**src/rtl/apb_master_bridge.sv**
```systemverilog
`default_nettype none
// ============================================================================
// Module   : apb_master_bridge
// Purpose  : One-shot core load/store to APB SETUP/ACCESS master with watchdog.
// Revision : 1.0 - initial release
// ============================================================================
module apb_master_bridge #(
    parameter int BUS_WIDTH      = 16,
    parameter int TIMEOUT_CYCLES = 255,
    parameter int TO_WIDTH       = 8
) (
    input  logic                 clk,
    input  logic                 reset,
    input  logic                 core_req,
    input  logic                 core_we,
    input  logic [BUS_WIDTH-1:0] core_addr,
    input  logic [BUS_WIDTH-1:0] core_wdata,
    output logic [BUS_WIDTH-1:0] core_rdata,
    output logic                 core_done,
    output logic                 core_err,
    output logic                 core_busy,
    output logic [BUS_WIDTH-1:0] M_PADDR,
    output logic                 M_PWRITE,
    output logic                 M_PSELx,
    output logic                 M_PENABLE,
    output logic [BUS_WIDTH-1:0] M_PWDATA,
    input  logic [BUS_WIDTH-1:0] M_PRDATA,
    input  logic                 M_PREADY
);

    typedef enum logic [1:0] {
        S_IDLE   = 2'd0,
        S_SETUP  = 2'd1,
        S_ACCESS = 2'd2,
        S_DONE   = 2'd3
    } state_t;

    localparam logic [TO_WIDTH-1:0] C_WD_ONE  = TO_WIDTH'(1);
    localparam logic [TO_WIDTH-1:0] C_WD_MAX  = '1;
    localparam logic [TO_WIDTH-1:0] C_TIMEOUT = TO_WIDTH'(TIMEOUT_CYCLES);
    localparam bit                  C_WD_EN   = (TIMEOUT_CYCLES != 0);

    state_t               r_state;
    logic [BUS_WIDTH-1:0] r_addr;
    logic [BUS_WIDTH-1:0] r_wdata;
    logic [BUS_WIDTH-1:0] r_rdata;
    logic                 r_we;
    logic                 r_psel;
    logic                 r_penable;
    logic                 r_done;
    logic                 r_err;
    logic                 r_busy;
    logic [TO_WIDTH-1:0]  r_wd_cnt;

    logic [TO_WIDTH-1:0]  w_wd_next;
    logic                 w_timeout;

    // Saturating increment so a disabled watchdog can never wrap around
    assign w_wd_next = (r_wd_cnt == C_WD_MAX) ? r_wd_cnt : (r_wd_cnt + C_WD_ONE);
    assign w_timeout = C_WD_EN && (w_wd_next == C_TIMEOUT);

    always_ff @(posedge clk or posedge reset) begin
        if (reset) begin
            r_state   <= S_IDLE;
            r_addr    <= '0;
            r_wdata   <= '0;
            r_rdata   <= '0;
            r_we      <= 1'b0;
            r_psel    <= 1'b0;
            r_penable <= 1'b0;
            r_done    <= 1'b0;
            r_err     <= 1'b0;
            r_busy    <= 1'b0;
            r_wd_cnt  <= '0;
        end else begin
            case (r_state)
                S_IDLE: begin
                    if (core_req) begin
                        r_state <= S_SETUP;
                        r_addr  <= core_addr;
                        r_we    <= core_we;
                        r_wdata <= core_we ? core_wdata : '0;
                        r_psel  <= 1'b1;
                        r_busy  <= 1'b1;
                    end
                end
                S_SETUP: begin
                    r_state   <= S_ACCESS;
                    r_penable <= 1'b1;
                end
                S_ACCESS: begin
                    // PREADY wins over a timeout landing on the same edge
                    if (M_PREADY) begin
                        r_state   <= S_DONE;
                        r_psel    <= 1'b0;
                        r_penable <= 1'b0;
                        r_done    <= 1'b1;
                        r_err     <= 1'b0;
                        if (!r_we) begin
                            r_rdata <= M_PRDATA;
                        end
                    end else begin
                        r_wd_cnt <= w_wd_next;
                        if (w_timeout) begin
                            r_state   <= S_DONE;
                            r_psel    <= 1'b0;
                            r_penable <= 1'b0;
                            r_done    <= 1'b1;
                            r_err     <= 1'b1;
                            if (!r_we) begin
                                r_rdata <= '0;
                            end
                        end
                    end
                end
                S_DONE: begin
                    r_state  <= S_IDLE;
                    r_done   <= 1'b0;
                    r_err    <= 1'b0;
                    r_busy   <= 1'b0;
                    r_wd_cnt <= '0;
                end
                default: begin
                    r_state <= S_IDLE;
                end
            endcase
        end
    end

    assign core_rdata = r_rdata;
    assign core_done  = r_done;
    assign core_err   = r_err;
    assign core_busy  = r_busy;
    assign M_PADDR    = r_addr;
    assign M_PWRITE   = r_we;
    assign M_PSELx    = r_psel;
    assign M_PENABLE  = r_penable;
    assign M_PWDATA   = r_wdata;

endmodule
`default_nettype wire

```
**config.mk**
```make
export PLATFORM = asap7
export DESIGN_NAME = apb_master_bridge
export DESIGN_NICKNAME = d
export VERILOG_FILES = /design/src/rtl/apb_master_bridge.sv
export SDC_FILE = /design/constraint.sdc
export NUM_CORES = 1
export LEC_CHECK = 0
export BUFFER_PORTS_ARGS = -buffer_cell BUFx2_ASAP7_75t_R
export CAP_MARGIN = 20
export CORE_MARGIN = 1
export CORE_UTILIZATION = 52
export CORNER = TC
export CTS_CLUSTER_DIAMETER = 40
export DETAILED_ROUTE_END_ITERATION = 12
export GPL_ROUTABILITY_DRIVEN = 0
export GPL_TIMING_DRIVEN = 0
export PLACE_DENSITY = 0.87
export SYNTH_ARGS = -nofsm -noshare
export SYNTH_HDL_FRONTEND = slang
export SYNTH_SLANG_ARGS = --single-unit
```
**constraint.sdc**
```tcl
# times in ps, capacitances in fF
create_clock -name clk -period 330 [get_ports clk]
set_clock_uncertainty 15 [all_clocks]
set_input_delay 16.5 -clock clk [delete_from_list [all_inputs] [get_ports clk]]
set_output_delay 16.5 -clock clk [all_outputs]
set_load 1 [all_outputs]
```
==> results of run 1 <==
final timing paths:
check	to	slack (ps)	depth (start not counted)	start
setup / recovery	core_rdata[5]	-1	6	r_state[1]
hold / removal	M_PWDATA[8]	3	5	core_wdata[8]
setup reg to reg	core_rdata[5]	-1	6	r_state[1]
hold reg to reg	M_PSELx	45	1	M_PSELx
max in group asynchronous	M_PADDR[11]	230	6	reset
min in group asynchronous	M_PWDATA[3]	7	6	reset
cell families (layout without fill, tap and decap cells):
logic type | count (synthesis) | count (layout) | share of synthesized area
AOI/OAI and AO/OA | 77 | 77 | 0.194
xor gates and xnor gates | 2 | 2 | 0.00766
buffers and inverters | 79 | 345 | 0.0954
DFF | 64 | 64 | 0.579
other | 1 | 64 | 0.00104
and+or+nand+nor | 56 | 56 | 0.123
through the flow:
stage / hold WS (ps) / cells
after floorplan: 11.6 / 342
after global placement: 29.1 / 511
after detailed placement: 28.7 / 513
after CTS: -30.2 / 635
after global routing: -0.468 / 672
final: 2.87 / 672
Yosys cell counts, drive strengths merged:
master and number:
OAI21 7, AOI21 1, AO32 16, OR4 5, AO21 23, AO221 1
XNOR2 1, OR5 1, NOR2 3, NAND2 3, OAI22 2, OR2 18
INV 63, OA21 24, XOR2 1, AND3 20, TIEHI 1, NOR3 1
BUF 16, DFFASRHQN 64, AO22 1, OR3 5, AOI22 2
layout by cell type, fill, tap and decap left out:
cell and n:
AND3x1 20, AO21x1 23, AO221x1 1, AO22x1 1
AO32x1 16, AOI21x1 1, AOI22x1 2, BUFx10 1
BUFx12f 2, BUFx2 273, BUFx3 2, BUFx6f 1
BUFx8 1, DFFASRHQNx1 64, INVx1 62, INVx2 1
INVx3 1, INVx4 1, NAND2x1 3, NOR2x1 3
NOR3x1 1, OA21x2 24, OAI21x1 7, OAI22x1 2
OR2x2 18, OR3x1 5, OR4x1 2, OR4x2 3
OR5x2 1, TIEHIx1 64, XNOR2x2 1, XOR2x2 1
report_power, final:
part	switching [mW]	internal, mW	leakage, nW
combinational	0.246	0.263	36.1
clock	0.0845	0.0585	1.48
sequential	0.0406	0.338	10.8
total	0.371	0.659	48.4
cell type report:
type / instances / area, µm²
tie: 64 / 2.80
clock inverter: 2 / 0.160
multi-input combinational: 135 / 13.6
inverter: 63 / 2.77
fill: 254 / 10.4
clock buffer: 13 / 1.18
sequential: 64 / 24.3
buffer: 16 / 1.24
tap: 64 / 1.87
timing repair buffer: 251 / 18.7
metal layers:
layer / part of all wire / vias up
M7: 0 / -
M6: 0 / 0
M5: 0.053 / 0
M4: 0.16 / 88
M3: 0.52 / 554
M2: 0.27 / 2308
M1: - / 1500
critical path, cell delays in order, from the launching register on:
cell and delay (ps):
DFFASRHQNx1 79, INVx1 38, AND3x1 46, NAND2x1 41
BUFx2 41, AO32x1 35, BUFx2 20
what timing repair did:
action,CTS,global route
setup endpoints to repair,0,9
setup buffers,0,2
hold buffers,107,35
endpoints found under the hold margin,82,25
gates resized for setup,0,0
flip-flops by register name (all words and copies together), names as in the netlist:
register / cells
M_PSELx: 1
M_PWRITE: 1
core_done: 1
core_err: 1
r_wd_cnt: 8
core_busy: 1
core_rdata: 16
M_PADDR: 16
M_PWDATA: 16
r_state: 2
M_PENABLE: 1
==> results.md, run 1 <==
- Worst-margin pin slew: ~94 ps
- M4 Use GR: 0.0601
- Critical path peak fanout: 10
- Share of layout cells above drive strength 1: 0.544
- Design area: 66.6 µm²
- Post-DRT Antenna Nets: 0
- Std cell rows: 32
- Via count: 4450
- Design Power: between 1 and 1.5 mW
- PortBufs: about 110
- Pre-antenna DRT Iters: 4
- Crit path kind: register to register
- Max Cap Violations: 0
- Pwr Density: roughly 15000 nW/µm²
- Initial Util: 0.544
- Clock sink count: 64
- CTS tree: built
- Syn avg cell area: roughly 0.15 µm²
- Clock latency on the worst-skew pair: ~64 ps
- Vias/cell: around 6.6
- Top Usage Layer GRT: M3
- Core ar.: 77.0 µm²
- Hold Path Class: input port to register
- Clock buffer depth: 2
- Number of global-route vias before repair: about 3900
- Grt total ovfl: 0
- WL M4: about 230 µm
- Largest net degree at the start of global routing: 24
- F_max: 3020 MHz
- Min Tclk post-route: about 330 ps
- Count of cell types in the netlist: 25
- Die ar.: 120 µm²
- Setup TNS: -1.71 ps
- GRT Overall Usage: 0.125
- Setup-failing EPs final: 2
- Failing checks: negative setup slack
- Req. time, crit path: approximately 360 ps
- Pins Over Slew Limit: 0
- Leakage Power: roughly 48 nW
- DRT iter0 DRCs: between 70 and 80
- Critical Path Start Type: register
- Hpwl dp: 685 µm
- Synth area leader: DFFASRHQNx1
- M3 WL post-DR: ~740 µm
- Ant diodes: 0
- Placed Area: approximately 55 µm²
- Synth top area share: 0.579
- # DRC: 0
- Post-Syn Instances: 279
- Final WL: 1.42 mm
- Clock root cell: BUFx2
- Status: complete, but fails checks
- Htree depth: 3
- Clock slew at reported path FFs: 32 ps
- Die Y: between 10 and 15 µm
- Final period util: 1.00
- Critical path arrival: 365 ps
- Final Net Count: approximately 660
- Layout area overhead: 58.9%
- Crit. End Element: register
- Worst slack, placed: between 20 and 25 ps
- CTS buffer count: 9
- Largest cells by area after synthesis: DFFASRHQNx1 58%, INVx1 6.6%, OA21x2 5.8%
- Syn. warnings: 1
- Seq/Total Area, Yosys: 0.579
- Setup slack after layout: -1.48 ps
- Synthesized area: 41.9 µm²
- I/O pin count: 107
- Global-route M2 utilization: 0.244
- DR WL/cell: ~2.1 µm
- WL M2: 378 µm
- First-pass GRT wire length: 1.92 mm
- M3 Use GR: 0.266
- Synth Register Bits: 64
- Die width: ~11 µm
- IR drop worst, VDD: roughly 4100 µV
- Post-Route Utilization: 0.865
- Rel. slew slack: 0.705
- Hold Fails Final Rpt: 0
No activity file was read; power rests on OpenSTA's default activity.
==> run 2: changes to the inputs <==
--- a/config.mk
+++ b/config.mk
@@ -5,16 +5,17 @@
 export SDC_FILE = /design/constraint.sdc
 export NUM_CORES = 1
 export LEC_CHECK = 0
+export ABC_AREA = 1
 export BUFFER_PORTS_ARGS = -buffer_cell BUFx2_ASAP7_75t_R
 export CAP_MARGIN = 20
 export CORE_MARGIN = 1
-export CORE_UTILIZATION = 52
+export CORE_UTILIZATION = 53
 export CORNER = TC
 export CTS_CLUSTER_DIAMETER = 40
 export DETAILED_ROUTE_END_ITERATION = 12
 export GPL_ROUTABILITY_DRIVEN = 0
 export GPL_TIMING_DRIVEN = 0
-export PLACE_DENSITY = 0.87
+export PLACE_DENSITY = 0.86
 export SYNTH_ARGS = -nofsm -noshare
 export SYNTH_HDL_FRONTEND = slang
 export SYNTH_SLANG_ARGS = --single-unit
==> constraint.sdc (replaced) <==
# times in ps, capacitances in fF
create_clock -name clk -period 330 [get_ports clk]
set_clock_uncertainty 15 [all_clocks]
set_input_delay 16.5 -clock clk [delete_from_list [all_inputs] [get_ports clk]]
set_output_delay 16.5 -clock clk [all_outputs]
set_load 2 [all_outputs]
==> results.md, run 2 <==
- GRT Overall Usage: 0.146 (+0.0208)
- PortBufs: 106 (+0.95%)
- Clock slew at reported path FFs: 42 ps (+10 ps)
- CP Cell Sequence: NOR2x1 -> NAND2x1 -> NOR2x2 -> AOI21x1 -> NOR2x1 -> INVx2 -> OAI21x1 -> NAND2x2 -> BUFx3 -> OAI21x1 -> NAND2x1
- IR drop worst, VDD: 6170 µV (+49%)
- Area share of fa/ha/maj cells after synthesis: 0 (unchanged)
- Final WL: 1.92 mm (+35%)
- Worst hold slack: -0.723 ps (-3.59 ps)
- Clock sink count: 64 (unchanged)
- Leakage Power: 57.6 nW (+19%)
- Post-DRT Antenna Nets: 0 (unchanged)
- Hold Path Class: input port to register
- Post-synth ARST share: 1.00 (unchanged)
- Crit. End Element: register
- Critical path arrival: 400 ps (+36 ps)
- Final period util: 1.11 (+0.109)
- Via count: 5287 (+19%)
- Ant diodes: 0 (unchanged)
- Pre-antenna DRT Iters: 4 (unchanged)
- RSZ-0062 raised after global routing: true
- Failing checks: negative hold slack, negative setup slack
- Pwr Density: 16300 nW/µm² (+5.1%)
- Pins Over Slew Limit: 0 (unchanged)
- Syn. warnings: 1 (unchanged)
- First-pass GRT wire length: 2.44 mm (+27%)
- Std cell rows: 35 (+9.4%)
- Seq/Total Area, Yosys: 0.499 (-0.0803)
- Main combinational cell family by area after synthesis: simple AND/OR/NAND/NOR gates
- Die ar.: 134 µm² (+11%)
- Die width: 11.6 µm (+5.5%)
- Largest cells by area after synthesis: DFFASRHQNx1 50%, INVx1 6.9%, NAND3x1 5.6%
- Placed Cells: 576 (+12%)
- Post-Syn Instances: 335 (+20%)
- Hpwl dp: 748 µm (+9.1%)
- Share of layout cells above drive strength 1: 0.509 (-0.0352)
- Htree depth: 3 (unchanged)
- Count of cell types in the netlist: 24 (-4.0%)
- Final Net Count: 751 (+14%)
- Most frequent cells in the layout: 282 x BUFx2, 74 x INVx1, 64 x DFFASRHQNx1, 64 x TIEHIx1, 28 x NOR2x1
- Final Non-Filler Cells: 773 (+15%)
- Min-Delay Path Depth: 5 (unchanged)
- Most common cell in the netlist: INVx1
- Critical Path Start Type: register
- Setup-failing EPs final: 21 (+19)
- Synth top area share: 0.499 (-0.0803)
- DRT iter0 DRCs: 110 (+41%)
- # DRC: 0 (unchanged)
- Critical path peak fanout: 6 (-4)
- Initial Util: 0.541 (-0.00271)
- R2R cell count: 11 (+5)
- Clock latency on the worst-skew pair: 66 ps (+2 ps)
- Commonest non-fill, non-tap cell in the layout: BUFx2
- Post-synth top cells: 77 x INVx1, 64 x DFFASRHQNx1, 28 x NOR2x1
- Worst path slowest cell: DFFASRHQNx1
- Crit path kind: register to register
- Status: complete, but fails checks
- Setup TNS: -616 ps (-615 ps)
- Synth Register Bits: 64 (unchanged)
- Die Y: 11.6 µm (+5.5%)
- Post-Route Utilization: 0.861 (-0.00371)
- DR WL/cell: 2.48 µm (+17%)
- Main synth FF type: DFFASRHQNx1
- F_max: 2720 MHz (-9.8%)
- CTS buffer count: 9 (unchanged)
- Worst slack, placed: -62.7 ps (-85.2 ps)
- Clock buffer depth: 2 (unchanged)
- Xor and xnor area share after synthesis: 0.00990 (+0.00224)
- I/O pin count: 107 (unchanged)
- Min Tclk post-route: 367 ps (+35.8 ps)
- Worst-margin pin slew: 90.0 ps (-4.24 ps)
- Vias/cell: 6.84 (+3.3%)
- Simple-Gate Fraction of Synth Area: 0.215 (+0.0925)
- Grt total ovfl: 0 (unchanged)
- Setup slack after layout: -37.3 ps (-35.8 ps)
- Synthesized area: 48.6 µm² (+16%)
- Core ar.: 89.8 µm² (+17%)
- Design Power: 1.26 mW (+22%)
- Hold Fails Final Rpt: 1 (+1)
- Max Cap Violations: 0 (unchanged)
- CTS tree: built
- Rel. slew slack: 0.719 (+0.0133)
- Worst path max stage delay: 69 ps (-10 ps)
- Largest net degree at the start of global routing: 27 (+13%)
- Number of global-route vias before repair: 4718 (+21%)
- Layout area overhead: 59.1% (about the same)
- Req. time, crit path: 363 ps (about the same)
- Fraction of the mapped netlist area in compound gates: 0.175 (-0.0188)
- Synth area leader: DFFASRHQNx1
- Syn avg cell area: 0.145 µm² (-3.3%)
- Clock root cell: BUFx2
==> run 2: cell count changes after synthesis, moves of 5 or more <==
cell,change
AND2x2,+18
AND3x1,-19
AO22x1,+15
AO32x1,-8
AOI21x1,+5
INVx1,+14
NAND2x1,+19
NAND2x2,+9
NAND3x1,+17
NOR2x1,+25
OA21x2,-22
OAI21x1,+16
OR2x2,-18
==> run 2: worst paths after layout <==
check | slack, ps | startpoint | end
setup / recovery | -37 | r_wd_cnt[4] | core_rdata[8]
hold / removal | -0.7 | core_wdata[8] | M_PWDATA[8]
setup reg to reg | -37 | r_wd_cnt[4] | core_rdata[8]
hold reg to reg | 41 | core_done | core_done
max in group asynchronous | 239 | reset | core_rdata[11]
min in group asynchronous | 7 | reset | M_PWDATA[8]
==> run 2: area by class of cell <==
class / count / area, µm²
Sequential cell: 64 / 24.3
Timing Repair Buffer: 289 / 22.0
Multi-Input combinational cell: 177 / 19.4
Fill cell: 247 / 12.5
Inverter: 79 / 3.54
Tie cell: 64 / 2.80
Tap cell: 70 / 2.04
Clock buffer: 14 / 1.52
Buffer: 14 / 1.50
Clock inverter: 2 / 0.204
==> run 2: worst max-delay path, delay by kind of cell (launching register included) <==
| family | cells | cell delay, ps |
|---|---|---|
| flip-flops | 1 | 69 |
| AND/OR/NAND/NOR | 6 | 159 |
| AO/OA/AOI/OAI | 3 | 57 |
| buffers and inverters | 2 | 45 |
==> run 2: report_power, final <==
part | internal (mW) | switching (mW) | leakage (nW)
combinational | 0.302 | 0.382 | 45.2
clock | 0.0818 | 0.0964 | 2.10
sequential | 0.335 | 0.0605 | 10.3
==> run 2: per-stage QoR <==
stage          hold slack, ps  cell area [µm²]
5_1_grt                 -1.54             77.3
2_1_floorplan            8.24             51.5
3_3_place_gp             24.7             61.3
4_1_cts                 -23.4             74.5
3_5_place_dp             24.9             61.8
6_report               -0.723             77.3
==> run 2: layer usage <==
layer | up-vias | routed length [µm] | track usage | share of wire
M5 | 4 | 154 | 0.0693 | 0.080
M6 | 0 | 1 | 0 | 0.00052
M7 | - | 0 | 0 | 0
M3 | 709 | 1010 | 0.341 | 0.53
M2 | 2720 | 468 | 0.254 | 0.24
M4 | 150 | 279 | 0.0446 | 0.15
M1 | 1704 | - | - | -
==> run 2: what timing repair did <==
action,4_1_cts,5_1_grt
pin swaps,6,5
hold endpoints to repair,107,26
setup endpoints to repair,22,29
gates cloned,0,1
gates resized for setup,2,4
hold buffers,124,33
setup buffers,20,3
==> run 2: cell families (layout without fill, tap and decap cells) <==
| group | count (synthesis) | after routing |
|---|---|---|
| other | 1 | 64 |
| xor gates and xnor gates | 3 | 3 |
| DFF | 64 | 64 |
| and+or+nand+nor | 98 | 98 |
| buffers and inverters | 93 | 398 |
| AOI/OAI and AO/OA | 76 | 76 |
==> run 3: changes to the inputs <==
--- a/config.mk
+++ b/config.mk
@@ -16,6 +16,7 @@
 export GPL_ROUTABILITY_DRIVEN = 0
 export GPL_TIMING_DRIVEN = 0
 export PLACE_DENSITY = 0.86
+export SKIP_CTS_REPAIR_TIMING = 1
 export SYNTH_ARGS = -nofsm -noshare
 export SYNTH_HDL_FRONTEND = slang
 export SYNTH_SLANG_ARGS = --single-unit
==> results.md, run 3 (synthesis gave the netlist of run 2 again) <==
- RSZ-0062 raised after global routing: true
- Crit. End Element: register
- Die width: 11.6 µm (unchanged)
- DR WL/cell: 1.97 µm (-21%)
- Via count: 4568 (-14%)
- Min Tclk post-route: 363 ps (-4.29 ps)
- First-pass GRT wire length: 1.56 mm (-36%)
- Worst hold slack: -21.9 ps (-21.2 ps)
- Fillers: 268 (+8.5%)
- Clk pwr share: 0.143 (about the same)
- WL M4: 186 µm (-33%)
- Vias/cell: 6.21 (-9.3%)
- Worst path slowest cell: DFFASRHQNx1
- Core ar.: 89.8 µm² (unchanged)
- Pins Over Slew Limit: 0 (unchanged)
- WL M2: 394 µm (-16%)
- Std cell rows: 35 (unchanged)
- Clock slew at reported path FFs: 36 ps (-6 ps)
- Number of global-route vias before repair: 3499 (-26%)
- Failing checks: negative hold slack, negative setup slack
- Hold Fails Final Rpt: 17 (+16)
- Req. time, crit path: 358 ps (-5 ps)
- Clock latency on the worst-skew pair: 64 ps (-2 ps)
- Final period util: 1.10 (-0.0130)
- Worst Hold Launch: M_PRDATA[5]
- Largest net degree at the start of global routing: 27 (unchanged)
- Worst-margin pin slew: 81.5 ps (-8.55 ps)
- M3 WL post-DR: 783 µm (-23%)
- Layout area overhead: 53.5%
- Top delay family on crit path: simple AND/OR/NAND/NOR gates
- Pint: 0.705 mW (-1.8%)
- Hold Path Class: input port to register
- Crit path kind: register to register
- Worst R2R End: core_rdata[13]
- Sw frac: 0.415 (-0.0141)
- # DRC: 0 (unchanged)
- Gate power share: 0.533 (-0.011)
- Final Net Count: 714 (-4.9%)
- Worst-case hold path end point: core_rdata[5]
- Final WL: 1.45 mm (-24%)
- Initial Util: 0.541 (unchanged)
- R2R cell count: 11 (unchanged)
- Setup slack after layout: -33.0 ps (+4.29 ps)
- Hpwl dp: 748 µm (unchanged)
- NetSw: 0.500 mW (-7.4%)
- CP Buf/Inv Count: 2 (unchanged)
- Flop2flop setup slack: -33 ps (+4 ps)
- I/O pin count: 107 (unchanged)
- F_max: 2750 MHz (+1.2%)
- Pwr Density: 16100 nW/µm² (-0.73%)
- Die ar.: 134 µm² (unchanged)
- Commonest non-fill, non-tap cell in the layout: BUFx2
- CTS buffer count: 9 (unchanged)
- Critical path peak fanout: 6 (unchanged)
- Final Non-Filler Cells: 736 (-4.8%)
- Share of layout cells above drive strength 1: 0.482 (-0.0273)
- Leakage Power: 54.3 nW (-5.8%)
- IR drop worst, VDD: 6030 µV (-2.3%)
- Setup-failing EPs final: 21 (unchanged)
- Most frequent cells in the layout: 250 x BUFx2, 74 x INVx1, 64 x DFFASRHQNx1, 64 x TIEHIx1, 28 x NOR2x1
- CP Cell Sequence: NOR2x1 -> NAND2x1 -> NOR2x2 -> AOI21x1 -> NOR2x1 -> INVx2 -> OAI21x1 -> NAND2x2 -> BUFx6f -> OAI21x1 -> NAND2x1
- Critical path arrival: 391 ps (-10 ps)
- Min-Delay Path Depth: 4 (-1)
- Grt total ovfl: 0 (unchanged)
- Clock sink count: 64 (unchanged)
- Ant diodes: 0 (unchanged)
- Pre-antenna DRT Iters: 4 (unchanged)
- Die Y: 11.6 µm (unchanged)
- Status: complete, but fails checks
- Htree depth: 3 (unchanged)
- Placed Cells: 576 (unchanged)
- Worst r2r src: r_wd_cnt[4]
- Max Cap Violations: 0 (unchanged)
- Critical Path Start Type: register
- Worst path max stage delay: 77 ps (+8 ps)
- GRT Overall Usage: 0.0895 (-0.0564)
- Sequential power share: 0.324 (+0.010)
- Clock root cell: BUFx2
- CTS tree: built
- PortBufs: 106 (unchanged)
- DRT iter0 DRCs: 118 (+7.3%)
- Design Power: 1.20 mW (-4.2%)
- Rel. slew slack: 0.745 (+0.0267)
- Post-DRT Antenna Nets: 0 (unchanged)
- Clock buffer depth: 2 (unchanged)
-- run 3: final cells by class --
type                    instances  area (µm²)  share of cell area
plain buffers                  14        1.49              0.0199
clock buffers                  14        1.52              0.0203
clock inverters                 2       0.204             0.00274
inverters                      79        3.54              0.0475
multi-input cells             177        19.4               0.261
flip-flops and latches         64        24.3               0.325
well taps                      70        2.04              0.0274
tie cells                      64        2.80              0.0375
repair buffers                252        19.3               0.259
-- run 3: metal layers --
metal / vias up / track usage / part of all wire
M1: 1630 / - / -
M2: 2376 / 0.184 / 0.27
M3: 465 / 0.175 / 0.54
M4: 97 / 0.0369 / 0.13
M5: 0 / 0.0483 / 0.056
M6: 0 / 0 / 0
M7: - / 0 / 0
-- run 3: per-stage QoR --
| step | area, µm² | util | hold slack [ps] | setup WS, ps | TNS [ps] |
|---|---|---|---|---|---|
| after detailed placement | 61.8 | 0.689 | 24.9 | -62.7 | -879 |
| after global placement | 61.3 | 0.682 | 24.7 | -55.4 | -787 |
| after floorplan | 51.5 | - | 8.24 | -30.2 | -325 |
| after CTS | 63.6 | 0.708 | -51.4 | -65.6 | -951 |
| after global routing | 74.6 | 0.831 | -26.2 | -43.4 | -765 |
| final | 74.6 | 0.831 | -21.9 | -33.0 | -559 |
-- run 3: worst min-delay path, stage by stage --
cell and delay [ps]:
BUFx2 16, AND2x2 19, NAND3x1 19, NAND2x2 9
-- run 3: worst max path at each step --
| stage | from | cells after the start | to | slack, ps |
|---|---|---|---|---|
| 4_1_cts | r_wd_cnt[0] | 11 | core_rdata[3] | -66 |
| 6_report | r_wd_cnt[4] | 11 | core_rdata[13] | -33 |
| 3_5_place_dp | r_wd_cnt[0] | 11 | core_rdata[3] | -63 |
| 5_1_grt | r_wd_cnt[4] | 11 | core_rdata[14] | -43 |
| 2_1_floorplan | r_wd_cnt[0] | 11 | core_rdata[0] | -30 |
| 3_3_place_gp | r_wd_cnt[0] | 11 | core_rdata[0] | -55 |
-- run 3: power by group through the flow --
stage	sequential [mW]	combinational, mW	clock, mW
CTS	0.387	0.529	0.168
detailed placement	0.394	0.526	0
floorplan	0.388	0.381	0
global route	0.395	0.667	0.176
global placement	0.392	0.517	0
finish	0.391	0.642	0.172
